===== src/rtl/cdc_hs_tx_pkg.sv =====
// Shared definitions for the 2-phase req/ack handshake pair (tx here, rx in the far domain).
// Holds the FSM state encoding and the default word width used by both ends.
// No logic; types and constants only.
package cdc_hs_tx_pkg;

  // One 64b/66b block per transferred word.
  localparam int CDC_HS_WIDTH = 66;

  typedef enum logic {
    IDLE = 1'b0,
    WAIT = 1'b1
  } hs_state_e;

endpackage : cdc_hs_tx_pkg


===== src/rtl/sync_2xdff.sv =====
// Two-flop synchronizer for quasi-static or toggle signals entering the clk domain.
// Latency: 2 clk cycles from input change to q.
// Backpressure: none; samples every cycle.
// Ports: clk, rst (sync active-high), d (async input), q (synchronized output).
module sync_2xdff #(
  parameter int WIDTH = 1
) (
  input  logic             clk,
  input  logic             rst,
  input  logic [WIDTH-1:0] d,
  output logic [WIDTH-1:0] q
);

  logic [WIDTH-1:0] meta_q;
  logic [WIDTH-1:0] sync_q;

  always_ff @(posedge clk) begin
    if (rst) begin
      meta_q <= '0;
      sync_q <= '0;
    end else begin
      meta_q <= d;
      sync_q <= meta_q;
    end
  end

  assign q = sync_q;

endmodule : sync_2xdff


===== src/rtl/cdc_hs_tx.sv =====
// Source-domain side of a 2-phase toggle req/ack handshake carrying PCS control/status words.
// Latency: accept -> req_tgl/tx_data next cycle; ack edge at A -> done/in_ready at A+3.
// Backpressure: in_ready low from accept until the matching ack toggle returns.
// Ports:
//   clk, rst            source clock, synchronous active-high reset
//   in_valid/in_data    upstream word, accepted when in_valid & in_ready
//   in_ready            registered; high only in IDLE
//   tx_data, req_tgl    held word and request toggle to the far domain
//   ack_tgl_in          asynchronous ack toggle from the far domain
//   done                one-cycle pulse when the outstanding word is acknowledged
//   err_clr             clears sticky flags (a same-cycle set wins)
//   timeout_err         sticky: ACK_TIMEOUT WAIT cycles without a matching ack
//   proto_err           sticky: ack toggled with no request outstanding
module cdc_hs_tx
  import cdc_hs_tx_pkg::*;
#(
  parameter int WIDTH       = CDC_HS_WIDTH,
  parameter int ACK_TIMEOUT = 255
) (
  input  logic             clk,
  input  logic             rst,
  input  logic             in_valid,
  input  logic [WIDTH-1:0] in_data,
  output logic             in_ready,
  output logic [WIDTH-1:0] tx_data,
  output logic             req_tgl,
  input  logic             ack_tgl_in,
  output logic             done,
  input  logic             err_clr,
  output logic             timeout_err,
  output logic             proto_err
);

  localparam int CNT_W = $clog2(ACK_TIMEOUT + 1);
  localparam logic [CNT_W-1:0] CNT_MAX = CNT_W'(ACK_TIMEOUT);
  // The flag must be visible after exactly ACK_TIMEOUT unacknowledged WAIT
  // cycles, so the set condition fires one count early.
  localparam logic [CNT_W-1:0] CNT_PRE = CNT_W'(ACK_TIMEOUT - 1);

  hs_state_e        state_q, state_d;
  logic             in_ready_q, in_ready_d;
  logic             req_tgl_q, req_tgl_d;
  logic [WIDTH-1:0] tx_data_q, tx_data_d;
  logic             done_q, done_d;
  logic [CNT_W-1:0] cnt_q, cnt_d;
  logic             timeout_err_q, timeout_err_d;
  logic             proto_err_q, proto_err_d;

  logic ack_sync;
  logic ack_match;
  logic timeout_set;
  logic proto_set;

  // The far end is reset together with this block and drives ack low while
  // held, so the synchronizer flushes to 0 without needing its own reset.
  sync_2xdff #(
    .WIDTH(1)
  ) u_ack_sync (
    .clk(clk),
    .rst(1'b0),
    .d  (ack_tgl_in),
    .q  (ack_sync)
  );

  // With toggle signalling, "acked" means both toggles have the same phase.
  assign ack_match = (ack_sync == req_tgl_q);

  always_comb begin
    state_d     = state_q;
    in_ready_d  = in_ready_q;
    req_tgl_d   = req_tgl_q;
    tx_data_d   = tx_data_q;
    cnt_d       = cnt_q;
    done_d      = 1'b0;
    timeout_set = 1'b0;
    proto_set   = 1'b0;

    unique case (state_q)
      IDLE: begin
        in_ready_d = 1'b1;
        // Nothing is outstanding, so any phase difference is a stray ack.
        proto_set  = ~ack_match;
        if (in_valid && in_ready_q) begin
          tx_data_d  = in_data;
          req_tgl_d  = ~req_tgl_q;
          state_d    = WAIT;
          in_ready_d = 1'b0;
          cnt_d      = '0;
        end
      end
      WAIT: begin
        in_ready_d = 1'b0;
        if (ack_match) begin
          state_d    = IDLE;
          in_ready_d = 1'b1;
          done_d     = 1'b1;
        end else begin
          if (cnt_q != CNT_MAX) begin
            cnt_d = cnt_q + CNT_W'(1);
          end
          // Keep waiting after a timeout: aborting would desynchronize the toggles.
          if (cnt_q >= CNT_PRE) begin
            timeout_set = 1'b1;
          end
        end
      end
      default: begin
        state_d = IDLE;
      end
    endcase

    timeout_err_d = timeout_set | (timeout_err_q & ~err_clr);
    proto_err_d   = proto_set   | (proto_err_q   & ~err_clr);
  end

  always_ff @(posedge clk) begin
    if (rst) begin
      state_q       <= IDLE;
      in_ready_q    <= 1'b0;
      req_tgl_q     <= 1'b0;
      tx_data_q     <= '0;
      done_q        <= 1'b0;
      cnt_q         <= '0;
      timeout_err_q <= 1'b0;
      proto_err_q   <= 1'b0;
    end else begin
      state_q       <= state_d;
      in_ready_q    <= in_ready_d;
      req_tgl_q     <= req_tgl_d;
      tx_data_q     <= tx_data_d;
      done_q        <= done_d;
      cnt_q         <= cnt_d;
      timeout_err_q <= timeout_err_d;
      proto_err_q   <= proto_err_d;
    end
  end

  assign in_ready    = in_ready_q;
  assign tx_data     = tx_data_q;
  assign req_tgl     = req_tgl_q;
  assign done        = done_q;
  assign timeout_err = timeout_err_q;
  assign proto_err   = proto_err_q;

endmodule : cdc_hs_tx

===== config.mk =====
export PLATFORM = ihp-sg13g2
export DESIGN_NAME = cdc_hs_tx
export DESIGN_NICKNAME = d
export VERILOG_FILES = /design/src/rtl/cdc_hs_tx_pkg.sv /design/src/rtl/sync_2xdff.sv /design/src/rtl/cdc_hs_tx.sv
export SDC_FILE = /design/constraint.sdc
export NUM_CORES = 1
export LEC_CHECK = 0
export ABC_CLOCK_PERIOD_IN_PS = 2600
export BUFFER_PORTS_ARGS = -buffer_cell sg13g2_buf_2
export CORE_MARGIN = 20
export CORE_UTILIZATION = 40
export CTS_CLUSTER_SIZE = 7
export DETAILED_ROUTE_END_ITERATION = 7
export GPL_ROUTABILITY_DRIVEN = 0
export HOLD_SLACK_MARGIN = 0.06
export PLACE_DENSITY = 0.67
export SLEW_MARGIN = 20
export SYNTH_ARGS = -nofsm -noshare
export SYNTH_HDL_FRONTEND = slang
export SYNTH_SLANG_ARGS = --single-unit

===== constraint.sdc =====
create_clock -name clk -period 2.6 [get_ports clk]
set_clock_uncertainty 0.1 [all_clocks]
set_input_delay 0.39 -clock clk [delete_from_list [all_inputs] [get_ports clk]]
set_output_delay 0.39 -clock clk [all_outputs]
set_load 0.1 [all_outputs]

===== ihp-sg13g2_excerpts/config.mk =====
# Excerpt of ihp-sg13g2/config.mk
# A value set with ?= is a default, which the design's own settings replace.
export DONT_USE_CELLS += \
sg13g2_lgcp_1 \
sg13g2_sighold \
sg13g2_slgcp_1 \
sg13g2_dfrbp_2
export IO_PLACER_V ?= Metal2
export IO_PLACER_H ?= Metal3
export MIN_ROUTING_LAYER    ?= Metal2
export MAX_ROUTING_LAYER    ?= Metal5

===== ihp-sg13g2_excerpts/tech.lef =====
# Excerpt of ihp-sg13g2/lef/sg13g2_tech.lef
LAYER Metal1
  TYPE ROUTING ;
  DIRECTION HORIZONTAL ;
  PITCH 0.42 ;
  WIDTH 0.16 ;
END Metal1
LAYER Metal2
  TYPE ROUTING ;
  DIRECTION VERTICAL ;
  PITCH 0.48 ;
  WIDTH 0.20 ;
END Metal2
LAYER Metal3
  TYPE ROUTING ;
  DIRECTION HORIZONTAL ;
  PITCH 0.42 ;
  WIDTH 0.20 ;
END Metal3
LAYER Metal4
  TYPE ROUTING ;
  DIRECTION VERTICAL ;
  PITCH 0.48 ;
  WIDTH 0.20 ;
END Metal4
LAYER Metal5
  TYPE ROUTING ;
  DIRECTION HORIZONTAL ;
  PITCH 0.42 ;
  WIDTH 0.20 ;
END Metal5
# Excerpt of ihp-sg13g2/lef/sg13g2_stdcell.lef
SITE CoreSite
  CLASS CORE ;
  SIZE 0.48 BY 3.78 ;
END CoreSite

===== ihp-sg13g2_excerpts/setRC.tcl =====
# Excerpt of ihp-sg13g2/setRC.tcl
# Resistance in kohm and capacitance in pF, per um of wire. Final timing uses extracted values instead.
set_layer_rc -layer Metal2 -resistance 2.53519E-03 -capacitance 1.69121E-04
set_layer_rc -layer Metal3 -resistance 1.54329E-03 -capacitance 1.82832E-04
set_layer_rc -layer Metal4 -resistance 6.31424E-04 -capacitance 1.66454E-04
set_layer_rc -layer Metal5 -resistance 6.84051E-04 -capacitance 8.57431E-05
set_wire_rc -signal -resistance 2.07259E-03 -capacitance 1.73072E-04
set_wire_rc -clock -resistance 2.48603E-03 -capacitance 1.44812E-04

===== ihp-sg13g2_excerpts/cells.lib =====
/* Parts of the Liberty data used for synthesis and timing (excerpt, values as in the source). It
   holds, for a selection of cell families, the type with the most total area after synthesis of the
   first run. It also covers part of the worst setup path after synthesis of the first run. Some of
   that path's arcs have their delay table, in full. Other cells, attributes and tables are omitted.
   */
/* ihp-sg13g2/lib/sg13g2_stdcell_typ_1p20V_25C.lib */
library (sg13g2_stdcell_typ_1p20V_25C) {
  delay_model : table_lookup;
  capacitive_load_unit (1,pf);
  leakage_power_unit : "1pW";
  time_unit : "1ns";
  voltage_unit : "1V";
  nom_temperature : 25;
  nom_voltage : 1.2;
  operating_conditions (sg13g2_stdcell_typ_1p20V_25C) {
    process : 1;
    temperature : 25;
    voltage : 1.2;
  }
  lu_table_template (TIMING_DELAY_7x7ds1) {
    variable_1 : input_net_transition;
    variable_2 : total_output_net_capacitance;
  }
  cell (sg13g2_a21oi_1) {
    area : 9.072;
    cell_leakage_power : 114.477;
    pin (Y) {
      direction : "output";
      function : "!((A1*A2)+B1)";
      max_capacitance : 0.3;
    }
    pin (A1) {
      direction : "input";
      capacitance : 0.00301392;
    }
    pin (A2) {
      direction : "input";
      capacitance : 0.00304949;
    }
    pin (B1) {
      direction : "input";
      capacitance : 0.00287829;
    }
  }
  cell (sg13g2_buf_1) {
    area : 7.2576;
    cell_leakage_power : 110.317;
    pin (X) {
      direction : "output";
      function : "A";
      max_capacitance : 0.3;
    }
    pin (A) {
      direction : "input";
      capacitance : 0.00226339;
    }
  }
  cell (sg13g2_dfrbpq_1) {
    area : 48.9888;
    cell_leakage_power : 510.516;
    pin (Q) {
      direction : "output";
      function : "IQ";
      max_capacitance : 0.3;
    }
    pin (CLK) {
      direction : "input";
      capacitance : 0.00276968;
    }
    pin (D) {
      direction : "input";
      capacitance : 0.00141962;
    }
    pin (RESET_B) {
      direction : "input";
      capacitance : 0.00508666;
    }
    ff (IQ,IQN) {
      clear : "RESET_B'";
      clocked_on : "CLK";
      next_state : "D";
    }
  }
  cell (sg13g2_mux2_1) {
    area : 18.144;
    cell_leakage_power : 246.339;
    pin (X) {
      direction : "output";
      function : "(!S*A0)+(S*A1)";
      max_capacitance : 0.3;
    }
    pin (A0) {
      direction : "input";
      capacitance : 0.00278055;
    }
    pin (A1) {
      direction : "input";
      capacitance : 0.00288461;
    }
    pin (S) {
      direction : "input";
      capacitance : 0.00505031;
    }
  }
  cell (sg13g2_nand2_1) {
    area : 7.2576;
    cell_leakage_power : 81.2456;
    pin (Y) {
      direction : "output";
      function : "!(A*B)";
      max_capacitance : 0.3;
    }
    pin (A) {
      direction : "input";
      capacitance : 0.00288593;
    }
    pin (B) {
      direction : "input";
      capacitance : 0.00297812;
    }
  }
  cell (sg13g2_or4_1) {
    area : 14.5152;
    pin (X) {
      direction : "output";
      function : "(A+B+C+D)";
      max_capacitance : 0.3;
      timing () {
        related_pin : "B";
        timing_sense : positive_unate;
        timing_type : combinational;
        cell_fall (TIMING_DELAY_7x7ds1) {
          index_1 ("0.0186, 0.0966, 0.174, 0.3294, 0.6408, 1.263, 2.5074");
          index_2 ("0.001, 0.0234, 0.039, 0.0648, 0.108, 0.18, 0.3");
          values ( \
            "0.181325, 0.268258, 0.309495, 0.371542, 0.469797, 0.630878, 0.897487", \
            "0.207851, 0.294941, 0.336359, 0.39829, 0.496781, 0.65741, 0.924235", \
            "0.227657, 0.315357, 0.35701, 0.419156, 0.517663, 0.678368, 0.945088", \
            "0.258387, 0.349032, 0.391333, 0.45422, 0.553224, 0.714335, 0.981001", \
            "0.302247, 0.398725, 0.442148, 0.507058, 0.606433, 0.768389, 1.03559", \
            "0.357029, 0.466293, 0.512459, 0.57855, 0.680087, 0.842298, 1.10993", \
            "0.432133, 0.563084, 0.615348, 0.686853, 0.790873, 0.955316, 1.22272" \
          );
        }
      }
    }
    pin (A) {
      direction : "input";
      capacitance : 0.00258785;
    }
    pin (B) {
      direction : "input";
      capacitance : 0.00249715;
    }
    pin (C) {
      direction : "input";
      capacitance : 0.00246439;
    }
    pin (D) {
      direction : "input";
      capacitance : 0.00238229;
    }
  }
  cell (sg13g2_xnor2_1) {
    area : 14.5152;
    pin (Y) {
      direction : "output";
      function : "!(A^B)";
      max_capacitance : 0.3;
      timing () {
        related_pin : "A";
        timing_sense : non_unate;
        timing_type : combinational;
        cell_fall (TIMING_DELAY_7x7ds1) {
          index_1 ("0.0186, 0.0966, 0.174, 0.3294, 0.6408, 1.263, 2.5074");
          index_2 ("0.001, 0.0234, 0.039, 0.0648, 0.108, 0.18, 0.3");
          values ( \
            "0.0484446, 0.143705, 0.208369, 0.315082, 0.493501, 0.790725, 1.28599", \
            "0.0771565, 0.180533, 0.245791, 0.352727, 0.531286, 0.828727, 1.32394", \
            "0.0959418, 0.212407, 0.280224, 0.388321, 0.567113, 0.86474, 1.36094", \
            "0.121883, 0.265173, 0.340749, 0.455482, 0.637752, 0.935898, 1.43133", \
            "0.155637, 0.347975, 0.440099, 0.571461, 0.76965, 1.07788, 1.57575", \
            "0.196642, 0.470174, 0.590158, 0.755653, 0.989255, 1.33343, 1.85695", \
            "0.25427, 0.635361, 0.806141, 1.02867, 1.32892, 1.74617, 2.34417" \
          );
        }
      }
    }
    pin (A) {
      direction : "input";
      capacitance : 0.00562179;
    }
    pin (B) {
      direction : "input";
      capacitance : 0.00508831;
    }
  }
}

; The excerpt's cells in the synthesized netlist of the first run
[synth_cells_by_type]
columns = cell, count, total_area_um2
row1 = dfrbpq_1, 82, 4017.1
row2 = nand2_1, 138, 1001.5
row3 = a21oi_1, 76, 689.5
row4 = buf_1, 19, 137.9
row5 = mux2_1, 3, 54.4
row6 = or4_1, 2, 29.0
row7 = xnor2_1, 1, 14.5
row8 = types not in the excerpt (20), 48, 473.5
row9 = all cells, 369, 6417.5

; Worst setup path after synthesis of the first run, arc by arc
; Ideal clock, no wire load.
[synth_launch]
kind = reg-to-reg
launch_clk_at_ns = 0.0000
[synth_arcs]
columns = cell, arc, edge_in_out, input_slew_ns, fanout, load_cap_pF, arc_delay_ns
row1 = dfrbpq_1, CLK -> Q, rise -> rise, 0.0000, 4, 0.1173, 0.4729
row2 = xnor2_1, A -> Y, rise -> fall, 0.4796, 5, 0.0148, 0.2407
row3 = mux2_1, A1 -> X, fall -> fall, 0.1588, 8, 0.0234, 0.2253
row4 = or4_1, B -> X, fall -> fall, 0.0946, 1, 0.0030, 0.2150
row5 = a21oi_1, A2 -> Y, fall -> rise, 0.0422, 1, 0.0014, 0.0659
[synth_capture]
arrival_time_ns = 1.2198
t_required_ns = 2.3767
setup_slack_ns = 1.1569

==> results of run 1 <==
-- power by group --
| part | total (uW) | internal (uW) | switching (uW) |
|---|---|---|---|
| logic | 386 | 91.6 | 294 |
| registers | 1800 | 1780 | 19.0 |
| clock network | 818 | 480 | 337 |
| total | 3000 | 2350 | 650 |
-- kinds of logic (layout without fill, tap and decap cells) --
group                     Yosys count  in the layout  share of synthesized area (%)
and+or+nand+nor                   170            170                           21.0
DFF                                82             82                           62.6
AOI/OAI and AO/OA                  81             81                           11.5
buffers and inverters              29            209                           3.34
xor gates and xnor gates            3              3                          0.679
muxes                               3              3                          0.848
other                               1             82                          0.113
-- synth_stat cells (all sizes together), types with 2 or more instances --
| cell | count | area (sq um) |
|---|---|---|
| dfrbpq | 82 | 4020 |
| mux2 | 3 | 54.4 |
| and4 | 2 | 29.0 |
| nor3 | 4 | 43.5 |
| nor4 | 4 | 54.4 |
| nor2b | 3 | 27.2 |
| xor2 | 2 | 29.0 |
| and3 | 2 | 25.4 |
| nand4 | 3 | 32.7 |
| o21ai | 4 | 36.3 |
| inv | 4 | 21.8 |
| a21oi | 76 | 689 |
| nand2 | 138 | 1000 |
| nor2 | 7 | 50.8 |
| buf | 25 | 192 |
| or4 | 2 | 29.0 |
-- final cells by class --
type / instances / area (sq um)
multi-input cells: 257 / 2180
fillers: 873 / 6460
flip-flops and latches: 82 / 4020
inverters: 4 / 21.8
tie cells: 82 / 595
clock inverters: 14 / 76.2
repair buffers: 174 / 1530
clock buffers: 17 / 392
-- how the worst min path moves through the flow --
stage	end	slack, ns
finish	u_ack_sync.q$_DFF_P_	0.09
global route	u_ack_sync.q$_DFF_P_	0.1
CTS	u_ack_sync.q$_DFF_P_	0.1
detailed placement	u_ack_sync.q$_DFF_P_	0.09
global placement	u_ack_sync.q$_DFF_P_	0.08
floorplan	u_ack_sync.q$_DFF_P_	0.08
-- layer usage --
layer | routed length (um) | vias to the layer above | part of all wire [%]
Metal1 | - | 1705 | -
Metal2 | 7180 | 1383 | 50
Metal3 | 7000 | 16 | 49
Metal4 | 74 | 0 | 0.52
Metal5 | 0 | - | 0
-- registers in the layout, indices dropped and copies added, names as in the netlist --
register and flops:
u_ack_sync.meta_q 1, in_ready 1, timeout_err 1, cnt_q 8, u_ack_sync.q 1, state_q 1
done 1, req_tgl 1, proto_err 1, tx_data 66
-- stage by stage --
stage	utilization [%]	power, uW
floorplan	-	2090
global placement	54.5	2190
detailed placement	54.5	2200
CTS	57.7	3020
global route	57.7	3100
finish	57.7	3000
==> flow_summary.toml, run 1 <==
[worst_setup_path]
critPathTopFamily = "buffers and inverters"
cp.required_ns = 2.70
path_cells = "nand2_1 -> nor2_1 -> buf_2 -> buf_2 -> buf_1 -> nand2_1 -> a21oi_1"
r2r_start = "in_ready$_SDFF_PP0_"
crit_slowest_cell = "nor2_1"
critPathMaxFanout = 8
r2r_slack_ns = 1.06
critical_path_class = "flip-flop to flip-flop"
cp.depth = 7
crit_path_end_kind = "flip-flop"
arrival_ns = 1.64
endpoint = "tx_data[40]$_SDFFE_PP0P_"
crit_path_start = "in_ready$_SDFF_PP0_"
start_kind = "flip-flop"
rr_endpoint = "tx_data[40]$_SDFFE_PP0P_"
cp_num_buf_inv = 3
max_stage_delay_ns = 0.31
rr_worst_depth = 7

[worst_hold_path]
hold_path.class = "flip-flop to flip-flop"
min-delay-start = "u_ack_sync.meta_q$_DFF_P_"
holdPathStages = 0

[clock_tree]
cts.sink_count = 82
clock-root-buffer = "buf_4"
cts_tree = "done"
cts_made_buffers = 17
cts_max_path_buffers = 2
cts_hold_buf = 1
ctsResizeCount = 0
clk_latency_ns = 0.33
postCtsSetupBuffers = 0
clk_pin_slew_worst_paths_ns = 0.04
htreeDepth = 4

[floorplan]
start_util_pct = 42.0
die_h_um = 167
core_region_area_sq_um = 15300
num_io_pins = 142
fp.dieW_um = 167
fp.dieArea_sq_um = 27800
tap-cell-count = 0
rows = 32

[placement]
io_buffer_count = 141
dp_hpwl_um = 11600
dp_slack_ns = 0.835
placedCellCount = 598
dpl-instance-area_sq_um = 8330

[finish]
nNetsFinal = 689
area_growth_pct = 37.3
antenna_cells = 0
drive_gt1_share_pct = 25.9
final_common_cell = "buf_2"
final_cells = 630
post-route-cell-area_sq_um = 8810
mostFrequentLayoutCells = "143 x buf_2, 138 x nand2_1, 82 x dfrbpq_1, 82 x tiehi, 76 x a21oi_1"

[timing]
finalCriticalPeriod_ns = 1.54
grt_setup_unrepaired = "no"
min_period_over_period_pct = 59.3
setup_violations = 0
max_freq_mhz = 649
drv_fanout = 1
hold_ws_ns = 0.0944
tightest_slew_ns = 0.378
fin_ws_ns = 1.06
drv_slew = 0
relSlewSlack_pct = 84.9
finalSetupTns_ns = 0
hold_viol = 0

[synth]
dominantRegCellSynth = "dfrbpq_1"
ys_seq_area_share_pct = 62.6
synth.distinct_cells = 27
synthesis.area_sq_um = 6420
yosys_warnings = 1
avgSynthCellArea_sq_um = 17.4
synthCells = 369
synth-seq-cells = 82

[route]
ant_nets = 0
dr_total_vias = 3104
post_drt_wl_per_cell_um = 22.6
drtIter0Drc = 159
drtPass1Iterations = 4
drc = 0
wirelength_um = 14200
viasPerCell = 4.93

[global_routing]
grt_pass1_vias = 3287
grtUsagemetal3_pct = 12.1
use_metal4_pct = 0
grt_pass1_wl_um = 21800
grt_max_degree = 17
track_usage_pct = 6.96
grt_util_metal2_pct = 16.1
antenna_found_initial = 0
busiest_layer = "Metal2"
gr-total-overflow = 0

[flow_run]
drv_cap = 0

[outcome]
violations = "fanout limit"
outcome = "complete, but fails checks"

[power_and_ir_drop]
cellLeakagePower_uw = 0.439
power.density_nw_per_um2 = 340
peakVddDrop_v = 0.00585
(Power assumes the default switching activity.)
==> inputs of run 2 (changes only) <==
Settings changed: ABC_CLOCK_PERIOD_IN_PS 2600 to 1400, PLACE_DENSITY 0.67 to 0.7.
Clock period 2.6 ns to 1.4 ns, I/O delays scaled along.
==> flow_summary.toml, run 2 (synthesis results as in run 1) <==
[clock_tree]
clk_latency_ns = 0.32
clk_pin_slew_worst_paths_ns = 0.03
ctsResizeCount = 0
cts_hold_buf = 69
cts_made_buffers = 17
postCtsSetupBuffers = 0
clock-root-buffer = "buf_4"
cts_max_path_buffers = 2
cts_tree = "done"
htreeDepth = 4
cts.sink_count = 82

[route]
drtIter0Drc = 206
dr.max_layer_used = "Metal4"
ant_nets = 0
routed-wl-metal4_um = 321
drtPass1Iterations = 4
post_drt_wl_per_cell_um = 23.2
dr_wl_metal3_um = 7280
wl_metal2_um = 8850
drc = 0
dr_total_vias = 3477
wirelength_um = 16500
viasPerCell = 4.90

[worst_setup_path]
path_cells = "nand2_1 -> nor2_1 -> buf_2 -> buf_1 -> buf_1 -> nand2_1 -> a21oi_1"
crit_slowest_cell = "dfrbpq_1"
cp_num_buf_inv = 3
cp.required_ns = 1.49
rr_worst_depth = 7
start_kind = "flip-flop"
critPathMaxFanout = 8
critical_path_class = "flip-flop to flip-flop"
cp.depth = 7
crit_path_end_kind = "flip-flop"
arrival_ns = 1.32
critPathTopFamily = "buffers and inverters"
max_stage_delay_ns = 0.20

[power_and_ir_drop]
clkPwrFrac_pct = 26.6
seqPwrFrac_pct = 58.3
power.density_nw_per_um2 = 570
p_int_uw = 4480
peakVddDrop_v = 0.00872
cellLeakagePower_uw = 0.400
power_frac_comb_pct = 15.1
p_sw_uw = 1240
switching_share_pct = 21.7

[timing]
setup_violations = 0
finalSetupTns_ns = 0
hold_viol = 0
drv_fanout = 1
grt_setup_unrepaired = "no"
max_freq_mhz = 812
drv_slew = 0
finalCriticalPeriod_ns = 1.23
tightest_slew_ns = 0.285
min_period_over_period_pct = 88.0
relSlewSlack_pct = 88.6

[finish]
multi_input_area_sq_um = 2180
area_growth_pct = 56.6
ff_latch_area_sq_um = 4020
drive_gt1_share_pct = 24.1
nNetsFinal = 767
largest_reg_flops = 66
nFillCells = 741
mostFrequentLayoutCells = "146 x buf_2, 138 x nand2_1, 82 x tiehi"
antenna_cells = 0
final_common_cell = "buf_2"
post-route-cell-area_sq_um = 10000

[global_routing]
antenna_found_initial = 0
grt_max_degree = 17
grt_pass1_vias = 3753
track_usage_pct = 8.05
gr-total-overflow = 0
grt_pass1_wl_um = 25600

[outcome]
violations = "fanout limit"
outcome = "complete, but fails checks"

[placement]
io_buffer_count = 141
dp_hpwl_um = 11700
dpl-instance-area_sq_um = 8450

[floorplan]
num_io_pins = 142
core_region_area_sq_um = 15300
tap-cell-count = 0
fp.dieW_um = 167
fp.dieArea_sq_um = 27800
start_util_pct = 42.0
die_h_um = 167
rows = 32

[worst_hold_path]
hold_path.class = "flip-flop to flip-flop"
holdPathStages = 0

[flow_run]
drv_cap = 0
run 2: final timing paths:
path                             start                       end  slack [ns]
max                in_ready$_SDFF_PP0_  tx_data[49]$_SDFFE_PP0P_        0.17
min          u_ack_sync.meta_q$_DFF_P_      u_ack_sync.q$_DFF_P_        0.09
max reg2reg        in_ready$_SDFF_PP0_  tx_data[49]$_SDFFE_PP0P_        0.17
min reg2reg  u_ack_sync.meta_q$_DFF_P_      u_ack_sync.q$_DFF_P_        0.09
run 2: area by class of cell:
| class | instances | area share (%) |
|---|---|---|
| flip-flops and latches | 82 | 40.0 |
| repair buffers | 252 | 27.4 |
| multi-input cells | 257 | 21.7 |
| tie cells | 82 | 5.92 |
| clock buffers | 18 | 3.97 |
| clock inverters | 14 | 0.758 |
| inverters | 4 | 0.217 |
run 2: stage by stage:
step	hold WS, ns	std cells	worst slack [ns]	utilization (%)	power (uW)
after floorplan	0.0836	450	0.0703	-	3880
after global placement	0.0875	607	0.220	55.3	4090
after detailed placement	0.0853	608	0.137	55.3	4100
after CTS	0.0951	709	0.182	65.8	5760
after global routing	0.101	709	0.0699	65.8	5910
final	0.0935	709	0.168	65.8	5730
run 2: routing by layer:
layer   vias up  GRT usage, %
Metal5        -             0
Metal4        0         0.258
Metal3       40          12.6
Metal2     1561          20.3
Metal1     1876             -
run 2: power groups by stage:
stage          Sequential (uW)  Clock [uW]  Combinational, uW
2_1_floorplan             3700           0                175
3_3_place_gp              3370           0                725
3_5_place_dp              3370           0                732
4_1_cts                   3340        1570                851
5_1_grt                   3340        1650                913
6_report                  3340        1520                863
==> inputs of run 3 (changes only) <==
Settings changed: ABC_CLOCK_PERIOD_IN_PS 1400 to 1500, PLACE_DENSITY 0.7 to 0.67, SYNTH_HIERARCHICAL set to 1.
Clock period 1.4 ns to 1.5 ns, I/O delays scaled along.
==> flow_summary.toml, run 3 <==
[clock_tree]
cts_max_path_buffers = 2
cts_tree = "done"
cts.sink_count = 82
htreeDepth = 4
clk_latency_ns = 0.33
clk_pin_slew_worst_paths_ns = 0.03
clock-root-buffer = "buf_4"
cts_made_buffers = 17

[worst_setup_path]
cp.required_ns = 1.61
arrival_ns = 1.46
crit_slowest_cell = "dlygate4sd3_1"
r2r_start = "in_ready$_SDFF_PP0_"
critical_path_class = "flip-flop to flip-flop"
crit_path_start = "in_ready$_SDFF_PP0_"
max_stage_delay_ns = 0.38
crit_path_end_kind = "flip-flop"
path_cells = "nand2_1 -> nor2_2 -> buf_4 -> buf_1 -> nand2_1 -> a21oi_1 -> dlygate4sd3_1"
r2r_slack_ns = 0.15
path_common_cell = "nand2_1"
start_kind = "flip-flop"
critPathMaxFanout = 5

[timing]
setup_violations = 0
fin_ws_ns = 0.153
finalSetupTns_ns = 0
tightest_slew_ns = 0.293
min_period_over_period_pct = 89.8
drv_fanout = 1
drv_slew = 0
grt_setup_unrepaired = "no"
finalCriticalPeriod_ns = 1.35
hold_ws_ns = 0.147
max_freq_mhz = 743
relSlewSlack_pct = 88.3
hold_viol = 0

[finish]
final_common_cell = "buf_2"
nFillCells = 756
area_growth_pct = 56.1
mostFrequentLayoutCells = "146 x buf_2, 138 x nand2_1, 82 x dfrbpq_1, 82 x tiehi, 76 x a21oi_1"
drive_gt1_share_pct = 23.7
antenna_cells = 0
nNetsFinal = 772
largest_reg_flops = 66
post-route-cell-area_sq_um = 10100

[floorplan]
core_region_area_sq_um = 15300
tap-cell-count = 0
fp.dieArea_sq_um = 27900
rows = 32
start_util_pct = 42.1
num_io_pins = 142
fp.dieW_um = 167
die_h_um = 167

[route]
drtIter0Drc = 201
dr_wl_metal3_um = 7110
drtPass1Iterations = 4
dr_total_vias = 3440
post_drt_wl_per_cell_um = 22.7
routed-wl-metal4_um = 313
drc = 0
ant_nets = 0
wl_metal2_um = 8770
viasPerCell = 4.82
wirelength_um = 16200

[global_routing]
track_usage_pct = 7.91
grt_max_degree = 17
grt_pass1_vias = 3664
antenna_found_initial = 0
grt_pass1_wl_um = 25300
gr-total-overflow = 0

[synth]
synth-seq-cells = 82
synth.distinct_cells = 28
dominantRegCellSynth = "dfrbpq_1"
synthCells = 373
yosys_warnings = 4
synth_xor_xnor_area_share_pct = 0.675
synth.area.top_cells = "dfrbpq_1 62%, nand2_1 16%, a21oi_1 11%, buf_1 2.1%, buf_2 0.84%"
ys_seq_area_share_pct = 62.3
synth_top_area_share_pct = 62.3
synthSimpleGateAreaFrac_pct = 21.1
synth-compound-area-share_pct = 11.4
yosysMostFrequentCell = "nand2_1"
synthMuxAreaShare_pct = 0.844
avgSynthCellArea_sq_um = 17.3
synth_largest_area_cell = "dfrbpq_1"
yosys-top-cells-count = "138 x nand2_1, 82 x dfrbpq_1, 76 x a21oi_1"
synthesis.area_sq_um = 6450
synth_comb_area_leader = "simple AND/OR/NAND/NOR gates"

[outcome]
violations = "fanout limit"
outcome = "complete, but fails checks"

[placement]
dpl-instance-area_sq_um = 8420
dp_hpwl_um = 11900
dp_slack_ns = 0.212
io_buffer_count = 141

[worst_hold_path]
min-delay-start = "in_valid"
hold_path.class = "input pin to flip-flop"

[flow_run]
drv_cap = 0

[power_and_ir_drop]
cellLeakagePower_uw = 0.403
power.density_nw_per_um2 = 526
peakVddDrop_v = 0.0115
## run 3: cell count changes after synthesis
| cell | previous run | this run |
|---|---|---|
| nor2b_1 | 3 | 5 |
| tielo | 0 | 1 |
| tiehi | 1 | 2 |
## run 3: area by class of cell
class	count	area, sq um	share of cell area (%)
Multi-Input combinational cell	259	2200	21.9
Clock buffer	17	392	3.89
Sequential cell	82	4020	39.9
Inverter	4	21.8	0.216
Timing Repair Buffer	253	2750	27.3
Tie cell	84	610	6.06
Clock inverter	14	76.2	0.757
## run 3: critical path, delay by kind of cell (launching register included)
| kind | cells | cell delay (ns) |
|---|---|---|
| flops | 1 | 0.20 |
| buf+inv | 3 | 0.59 |
| compound gates | 1 | 0.08 |
| simple gates | 3 | 0.26 |
## run 3: final timing paths
check / cells after the start / endpoint
hold / removal: 5 / cnt_q[7]$_SDFFE_PP0P_
setup / recovery: 7 / tx_data[4]$_SDFFE_PP0P_
hold reg to reg: 1 / u_ack_sync/q$_SDFF_PP0_
setup reg to reg: 7 / tx_data[4]$_SDFFE_PP0P_
## run 3: timing repair
action                                 CTS  global route
endpoints found under the hold margin   70             0
setup endpoints to repair                0             1
setup buffers                            0             4
resized for setup                        0             1
hold buffers                            70             0
## run 3: cells by family (layout without fill, tap and decap cells)
| logic type | after synthesis | after routing |
|---|---|---|
| buffers and inverters | 29 | 288 |
| AND/OR/NAND/NOR | 172 | 172 |
| XOR/XNOR | 3 | 3 |
| AO/OA/AOI/OAI | 81 | 81 |
| other | 3 | 84 |
| multiplexers | 3 | 3 |
| flip-flops | 82 | 82 |
## run 3: stage by stage
step                utilization [%]  power, uW  std cells
floorplan                         -       3590        454
global placement               54.9       3770        608
detailed placement             54.9       3780        608
CTS                            65.4       5320        709
global route                   65.7       5460        713
finish                         65.7       5290        713
## run 3: where the power goes
group          internal, uW  total [uW]  switching, uW
clock                   831        1420            589
sequential             3070        3110           33.3
combinational           256         765            508
## run 3: per-layer routing
metal / track usage [%] / part of all wire (%)
Metal2: 20.1 / 54
Metal3: 12.3 / 44
Metal4: 0.225 / 1.9
Metal5: 0 / 0
